===== src/rtl/dclk_defs.sv =====
// Shared definitions for the digital-clock timekeeping core.
package dclk_defs;

  localparam int unsigned DIGIT_W       = 4;
  localparam int unsigned MIN_SEC_MAX   = 59;
  localparam int unsigned HOURS_PER_DAY = 24;

  localparam logic [DIGIT_W-1:0] BCD_NINE = DIGIT_W'(9);

  typedef enum logic [1:0] {
    ST_RUN      = 2'd0,
    ST_SET_HOUR = 2'd1,
    ST_SET_MIN  = 2'd2
  } state_t;

endpackage


===== src/rtl/bcd_mod_counter.sv =====
// Two-digit BCD modulo counter with clear and combinational carry-out.
module bcd_mod_counter
  import dclk_defs::*;
#(
  parameter int unsigned MOD  = 60,
  parameter int unsigned INIT = 0
) (
  input  logic               clk,
  input  logic               rst,
  input  logic               en,
  input  logic               clr,
  output logic [DIGIT_W-1:0] tens,
  output logic [DIGIT_W-1:0] units,
  output logic               carry
);

  localparam logic [DIGIT_W-1:0] MAX_T  = DIGIT_W'((MOD - 1) / 10);
  localparam logic [DIGIT_W-1:0] MAX_U  = DIGIT_W'((MOD - 1) % 10);
  localparam logic [DIGIT_W-1:0] INIT_T = DIGIT_W'(INIT / 10);
  localparam logic [DIGIT_W-1:0] INIT_U = DIGIT_W'(INIT % 10);

  logic at_max;

  assign at_max = (tens == MAX_T) && (units == MAX_U);
  assign carry  = en && at_max;

  // Clear outranks increment so a coincident tick cannot leave a nonzero value.
  always_ff @(posedge clk) begin
    if (rst) begin
      tens  <= INIT_T;
      units <= INIT_U;
    end else if (clr) begin
      tens  <= '0;
      units <= '0;
    end else if (en) begin
      if (at_max) begin
        tens  <= '0;
        units <= '0;
      end else if (units == BCD_NINE) begin
        tens  <= tens + DIGIT_W'(1);
        units <= '0;
      end else begin
        units <= units + DIGIT_W'(1);
      end
    end
  end

endmodule


===== src/rtl/dclk_time_counter.sv =====
// Timekeeping core: BCD hh:mm:ss in 24 h format with a three-state set-mode FSM.
module dclk_time_counter
  import dclk_defs::*;
#(
  parameter int unsigned HOUR_MOD  = HOURS_PER_DAY,
  parameter int unsigned INIT_HOUR = 0
) (
  input  logic               high,
  input  logic               rst,
  input  logic               sec_tick,
  input  logic               mode_p,
  input  logic               inc_p,
  output logic [DIGIT_W-1:0] hour_t,
  output logic [DIGIT_W-1:0] hour_u,
  output logic [DIGIT_W-1:0] min_t,
  output logic [DIGIT_W-1:0] min_u,
  output logic [DIGIT_W-1:0] sec_t,
  output logic [DIGIT_W-1:0] sec_u,
  output logic               set_hour,
  output logic               set_min,
  output logic               blink,
  output logic               chime
);

  state_t state;

  logic in_run;
  logic inc_ok;
  logic sec_en, sec_clr, sec_carry;
  logic min_en, min_carry;
  logic hour_en, day_wrap_unused;

  assign in_run = (state == ST_RUN);
  // A mode press in the same cycle swallows the increment.
  assign inc_ok = inc_p && !mode_p;

  assign sec_en  = in_run && sec_tick;
  assign sec_clr = in_run && mode_p;
  assign min_en  = (in_run && sec_carry) || ((state == ST_SET_MIN) && inc_ok);
  assign hour_en = (in_run && min_carry) || ((state == ST_SET_HOUR) && inc_ok);

  bcd_mod_counter #(.MOD(MIN_SEC_MAX + 1), .INIT(0)) u_sec (
    .clk   (high),
    .rst   (rst),
    .en    (sec_en),
    .clr   (sec_clr),
    .tens  (sec_t),
    .units (sec_u),
    .carry (sec_carry)
  );

  bcd_mod_counter #(.MOD(MIN_SEC_MAX + 1), .INIT(0)) u_min (
    .clk   (high),
    .rst   (rst),
    .en    (min_en),
    .clr   (1'b0),
    .tens  (min_t),
    .units (min_u),
    .carry (min_carry)
  );

  bcd_mod_counter #(.MOD(HOUR_MOD), .INIT(INIT_HOUR)) u_hour (
    .clk   (high),
    .rst   (rst),
    .en    (hour_en),
    .clr   (1'b0),
    .tens  (hour_t),
    .units (hour_u),
    .carry (day_wrap_unused)
  );

  // Mode FSM with registered flags; blink follows every tick, chime only RUN minute wraps.
  always_ff @(posedge high) begin
    if (rst) begin
      state    <= ST_RUN;
      set_hour <= 1'b0;
      set_min  <= 1'b0;
      blink    <= 1'b0;
      chime    <= 1'b0;
    end else begin
      blink <= blink ^ sec_tick;
      chime <= in_run && min_carry;
      if (mode_p) begin
        unique case (state)
          ST_RUN: begin
            state    <= ST_SET_HOUR;
            set_hour <= 1'b1;
            set_min  <= 1'b0;
          end
          ST_SET_HOUR: begin
            state    <= ST_SET_MIN;
            set_hour <= 1'b0;
            set_min  <= 1'b1;
          end
          default: begin
            state    <= ST_RUN;
            set_hour <= 1'b0;
            set_min  <= 1'b0;
          end
        endcase
      end
    end
  end

endmodule


===== config.mk =====
export PLATFORM = ihp-sg13g2
export DESIGN_NAME = dclk_time_counter
export DESIGN_NICKNAME = d
export VERILOG_FILES = /design/src/rtl/dclk_defs.sv /design/src/rtl/bcd_mod_counter.sv /design/src/rtl/dclk_time_counter.sv
export SDC_FILE = /design/constraint.sdc
export NUM_CORES = 1
export LEC_CHECK = 0
export BUFFER_PORTS_ARGS = -buffer_cell sg13g2_buf_1
export CAP_MARGIN = 10
export CELL_PAD_IN_SITES_DETAIL_PLACEMENT = 1
export CELL_PAD_IN_SITES_GLOBAL_PLACEMENT = 1
export CORE_MARGIN = 20
export CORE_UTILIZATION = 47
export CTS_CLUSTER_DIAMETER = 120
export CTS_CLUSTER_SIZE = 6
export DETAILED_ROUTE_END_ITERATION = 10
export GPL_TIMING_DRIVEN = 1
export HOLD_SLACK_MARGIN = 0.05
export PLACE_DENSITY_LB_ADDON = 0.1
export SLEW_MARGIN = 20
export SYNTH_ARGS = -nofsm -noshare
export SYNTH_HDL_FRONTEND = slang
export SYNTH_SLANG_ARGS = --single-unit

===== constraint.sdc =====
create_clock -name high -period 2.49 [get_ports high]
set_input_delay 0.1245 -clock high [delete_from_list [all_inputs] [get_ports high]]
set_output_delay 0.1245 -clock high [all_outputs]
set_load 0.1 [all_outputs]

==> results of run 1 <==
## power groups by stage
| stage | Sequential [mW] | Clock (mW) | Combinational, mW |
|---|---|---|---|
| 2_1_floorplan | 0.648 | 0 | 0.0209 |
| 3_5_place_dp | 0.628 | 0 | 0.0529 |
| 5_1_grt | 0.618 | 0.190 | 0.0578 |
| 3_3_place_gp | 0.627 | 0 | 0.0519 |
| 4_1_cts | 0.619 | 0.175 | 0.0530 |
| 6_report | 0.619 | 0.171 | 0.0537 |
## worst reg2reg max path, stage delays in order (launching register included)
cell and delay [ns]:
dfrbpq_1 0.25, nor2b_1 0.15, and4_1 0.20, nand4_1 0.34, nand2_2 0.15, nand4_1 0.16
a21oi_1 0.10
## cells by family after synthesis
group	synth area share, %
compound gates	9.99
xor+xnor	6.83
buf+inv	2.76
flops	49.7
mux	1.31
other cells	0.263
simple gates	29.2
## per-stage QoR
step | worst slack, ns | hold WS [ns] | cell area (um^2)
floorplan | 0.969 | 0.239 | 2960
global placement | 1.10 | 0.308 | 3170
detailed placement | 1.04 | 0.309 | 3170
CTS | 1.01 | 0.154 | 3240
global route | 0.871 | 0.164 | 3240
finish | 1.02 | 0.164 | 3240
## worst paths after layout
kind / startpoint / endpoint / cells after the start / slack (ns)
max: u_min.units[0] / u_hour.units[3] / 6 / 1.02
max reg2reg: u_min.units[0] / u_hour.units[3] / 6 / 1.02
min reg2reg: blink / blink / 2 / 0.32
min: sec_tick / blink / 3 / 0.16
## metal layers
metal	global-route usage, %	wire, um	vias to the layer above
Metal1	-	-	683
Metal2	15.5	3280	574
Metal3	7.84	2100	15
Metal4	0	42	2
Metal5	0	8	-
## synth_stat cells (all sizes together), types with 3 or more instances
cell / instances
a21o: 4
a21oi: 18
and2: 3
and4: 3
buf: 4
dfrbpq: 28
inv: 7
nand2: 12
nand2b: 11
nand3: 4
nand3b: 7
nand4: 5
nor2: 19
nor2b: 8
nor3: 5
o21ai: 5
xnor2: 8
xor2: 5
## registers in the layout, summed over array words and instances, names as in the netlist
signal / cells
u_hour.units: 4
state: 1
u_sec.units: 4
u_min.units: 4
blink: 1
set_min: 1
chime: 1
u_hour.tens: 4
u_sec.tens: 4
u_min.tens: 4
## area by class of cell
class	count	share of cell area, %
clock buffers	5	2.24
inverters	7	1.18
multi-input cells	126	40.3
flip-flops and latches	28	42.4
tie cells	28	6.27
repair buffers	34	7.62
==> flow_metrics.env, run 1 <==
export IMPL_yosysSeqAreaShare_pct=49.7
export IMPL_nFillCells=393
export IMPL_setup_tns_ns=0
export IMPL_internal_power_mw=0.698
export IMPL_rsz0062_at_grt="no"
export IMPL_path_class="reg2reg"
export IMPL_place_inst=223
export IMPL_antenna_found_initial=0
export IMPL_layout_commonest_cell="buf_1"
export IMPL_start_util_pct=50.4
export IMPL_netlist_top_cells_area="dfrbpq_1 (50%), a21oi_1 (5.6%), nor2_1 (4.7%)"
export IMPL_cts_tree="built"
export IMPL_p_sw_mw=0.145
export IMPL_tightestPinTransition_ns=0.432
export IMPL_critPathLaunchType="register"
export IMPL_swShare_pct=17.2
export IMPL_postRouteAntennaNets=0
export IMPL_drt_iter0_drc=47
export IMPL_setup_viol=0
export IMPL_multiInputGateArea_mm2=0.00131
export IMPL_max_stage_delay_ns=0.34
export IMPL_synth_top_area_share_pct=49.7
export IMPL_cellPowerDensity_mw_per_mm2=260
export IMPL_overflow=0
export IMPL_fp_row_count=19
export IMPL_p_seq_share_pct=73.4
export IMPL_drv_slew=0
export IMPL_avgViaCountPerCell=5.59
export IMPL_io_buffers=32
export IMPL_synthFlopType="dfrbpq_1"
export IMPL_cap_violations=0
export IMPL_worstSetupEndpointType="register"
export IMPL_syn_cell_area_mm2=0.00276
export IMPL_min_period_ns=1.47
export IMPL_firstDrtPassIters=4
export IMPL_clkTransAtPathRegs_ns=0.05
export IMPL_synthDistinctLibCells=33
export IMPL_areaGrowthSynthToFinish_pct=17.3
export IMPL_clock_latency_ns=0.20
export IMPL_instances_no_fill=228
export IMPL_die_area_mm2=0.0136
export IMPL_yosys_warnings=1
export IMPL_diodes=0
export IMPL_synthCells=166
export IMPL_cts_sinks=28
export IMPL_fin_skew_ns=0.00509
export IMPL_ios=33
export IMPL_grtUsageTotal_pct=5.58
export IMPL_wl_per_cell_um=23.8
export IMPL_crit_required_ns=2.56
export IMPL_clkPwrFrac_pct=20.3
export IMPL_die_x_um=117
export IMPL_layout_common_cells="buf_1 (34), dfrbpq_1 (28), tiehi (28)"
export IMPL_ir_drop_mv=1.73
export IMPL_htreeDepth=2
export IMPL_critical_path_buf_inv_count=0
export IMPL_clock_path_buffers=2
export IMPL_cp_top_family="simple AND/OR/NAND/NOR gates"
export IMPL_cp_max_fo=7
export IMPL_die_h_um=117
export IMPL_hpwlAfterDp_mm=4.38
export IMPL_finalCoreUtilization_pct=59.1
export IMPL_synth_top_area_cell="dfrbpq_1"
export IMPL_via_count=1274
export IMPL_max_freq_mhz=681
export IMPL_cp_common_cell="nand4_1"
export IMPL_fin_nets=235
export IMPL_relSlewSlack_pct=82.8
export IMPL_drt_wl_total_mm=5.43
export IMPL_drc=0
export IMPL_crit_arrival_ns=1.54
export IMPL_power_mw=0.844
export IMPL_critPathSlowestCell="nand4_1"
export IMPL_grt_max_degree=9
export IMPL_grt_pass1_wl_mm=8.59
export IMPL_n_tap_cell=0
export IMPL_hp_class="in2reg"
export IMPL_gp_routability_congestion=0.503
export IMPL_layout_drive_gt1_share_pct=5.70
export IMPL_power_frac_comb_pct=6.4
export IMPL_postCtsSetupBuffers=0
export IMPL_hold_violations=0
export IMPL_timing_final_crit_share_pct=59.0
export IMPL_fp_coreArea_mm2=0.00548
export IMPL_power_leakage_nw=124
export IMPL_synth_avg_cell_area_um2=16.6
export IMPL_cts_buffers=5
export IMPL_clockRootBuffer="buf_4"
export IMPL_drv_fanout=0
export IMPL_synth_ff_latch_count=28
export IMPL_hold_buffers=0
export IMPL_cts_resized_gates=0
export IMPL_status="completed"
export IMPL_path_cells="nor2b_1 > and4_1 > nand4_1 > nand2_2 > nand4_1 > a21oi_1"
export IMPL_grt_pass1_vias=1299
export IMPL_regArea_mm2=0.00137
No activity file was read; power rests on OpenSTA's default activity.
==> run 2, diff against run 1 <==
CORE_UTILIZATION = 43   (was 47)
clock period = 1.4 ns   (was 2.49 ns; I/O delays follow)
==> flow_metrics.env, run 2 (synthesized netlist as in run 1, its figures left out) <==
export IMPL_whs_path_depth=2
export IMPL_critPathLaunchType="register"
export IMPL_rsz0062_at_grt="no"
export IMPL_cap_violations=0
export IMPL_setup_viol=0
export IMPL_r2r_start="u_min.units[3]"
export IMPL_drc=0
export IMPL_via_count=1257
export IMPL_place_inst=225
export IMPL_status="completed"
export IMPL_drv_slew=0
export IMPL_drt_iter0_drc=75
export IMPL_ios=33
export IMPL_die_area_mm2=0.0144
export IMPL_clock_path_buffers=2
export IMPL_tightestPinTransition_ns=0.437
export IMPL_die_h_um=120
export IMPL_reg2reg_depth=8
export IMPL_clockRootBuffer="buf_4"
export IMPL_grt_pass1_vias=1354
export IMPL_grt_pass1_wl_mm=8.46
export IMPL_clkTransAtPathRegs_ns=0.05
export IMPL_overflow=0
export IMPL_instances_no_fill=235
export IMPL_crit_arrival_ns=1.33
export IMPL_hpwlAfterDp_mm=4.17
export IMPL_setup_tns_ns=0
export IMPL_wl_metal4_um=129
export IMPL_drv_fanout=0
export IMPL_timing_final_crit_share_pct=89.0
export IMPL_worstSetupEndpointType="register"
export IMPL_layout_common_cells="buf_1 (40), tiehi (28), dfrbpq_1 (21)"
export IMPL_hp_class="in2reg"
export IMPL_ir_drop_mv=3.54
export IMPL_holdCritStartpoint="rst"
export IMPL_grtUsageTotal_pct=5.22
export IMPL_cts_buffers=5
export IMPL_die_x_um=120
export IMPL_antenna_found_initial=0
export IMPL_wl_metal2_mm=2.71
export IMPL_final_area_mm2=0.00331
export IMPL_cts_sinks=28
export IMPL_timing_reg2reg_setup_slack_ns=0.15
export IMPL_postRouteAntennaNets=0
export IMPL_crit_required_ns=1.48
export IMPL_htreeDepth=2
export IMPL_start_util_pct=45.8
export IMPL_min_period_ns=1.25
export IMPL_fp_coreArea_mm2=0.00602
export IMPL_max_freq_mhz=803
export IMPL_power_leakage_nw=153
export IMPL_drt_wl_total_mm=5.14
export IMPL_diodes=0
export IMPL_grt_max_degree=9
export IMPL_cts_tree="built"
export IMPL_path_class="reg2reg"
export IMPL_fin_nets=239
export IMPL_clock_latency_ns=0.20
export IMPL_hold_violations=0
export IMPL_avgViaCountPerCell=5.35
export IMPL_fin_skew_ns=0.00314
export IMPL_cp_max_fo=7
export IMPL_wl_per_cell_um=21.9
export IMPL_firstDrtPassIters=4
export IMPL_relSlewSlack_pct=82.6
export IMPL_n_tap_cell=0
export IMPL_wl_metal3_mm=2.30
export IMPL_areaGrowthSynthToFinish_pct=19.8
export IMPL_holdWs_ns=0.0674
export IMPL_cellPowerDensity_mw_per_mm2=460
export IMPL_min_to="u_hour.units[0]"
export IMPL_fp_row_count=20
export IMPL_regToRegEndpoint="u_hour.tens[3]"
export IMPL_layout_commonest_cell="buf_1"
export IMPL_place_area_mm2=0.00319
export IMPL_layout_drive_gt1_share_pct=9.36
export IMPL_gp_routability_congestion=0.486
export IMPL_io_buffers=32
-- run 2: cell count changes in the layout (fill, tap and decap cells not counted) --
cell and change:
nor2b_1 -1, nor2b_2 +1, buf_2 +1, dfrbpq_2 +7, dfrbpq_1 -7, buf_1 +6
-- run 2: metrics by stage --
step           util, %  setup slack [ns]  total power [mW]
2_1_floorplan        -         0.0000178              1.19
3_3_place_gp      53.0             0.151              1.21
3_5_place_dp      53.0             0.131              1.21
4_1_cts           54.6             0.111              1.54
5_1_grt           54.9            0.0249              1.57
6_report          54.9             0.155              1.52
-- run 2: cell type report --
cell class | count | area, um^2
Fill cell | 447 | 2720
Sequential cell | 28 | 1380
Tie cell | 28 | 203
Inverter | 7 | 38.1
Timing Repair Buffer | 38 | 278
Clock buffer | 8 | 94.3
Multi-Input combinational cell | 126 | 1310
-- run 2: worst max-delay path, stage by stage (launching register included) --
cell	delay, ns
dfrbpq_2	0.21
nor2b_2	0.14
and4_1	0.19
nand4_1	0.12
buf_2	0.14
buf_1	0.08
a21oi_1	0.10
xnor2_1	0.12
nor2_1	0.04
-- run 2: worst max path at each step --
stage	start	to	slack (ns)	depth (start not counted)
3_5_place_dp	u_min.units[0]	u_hour.units[2]	0.13	7
5_1_grt	u_sec.units[2]	u_hour.units[2]	0.02	7
6_report	u_min.units[3]	u_hour.tens[3]	0.15	8
4_1_cts	u_min.units[0]	u_hour.units[2]	0.11	7
2_1_floorplan	u_sec.units[0]	u_hour.units[2]	0.00002	6
3_3_place_gp	u_min.units[0]	u_hour.units[2]	0.15	7
-- run 2: per-layer routing --
layer	up-vias	share of wire (%)	global-route usage, %
Metal1	697	-	-
Metal2	550	53	12.9
Metal3	10	45	8.27
Metal4	0	2.5	0.301
Metal5	-	0	0
-- run 2: power breakdown --
part           internal, mW  switching (mW)  total, mW
Combinational        0.0199          0.0757     0.0956
Clock                 0.156           0.167      0.323
Sequential             1.09          0.0100       1.10
-- run 2: what timing repair did --
| action | 4_1_cts | 5_1_grt |
|---|---|---|
| gates resized for setup | 0 | 2 |
| endpoints found under the setup margin | 0 | 5 |
| setup buffers | 0 | 2 |
| hold buffers | 0 | 0 |
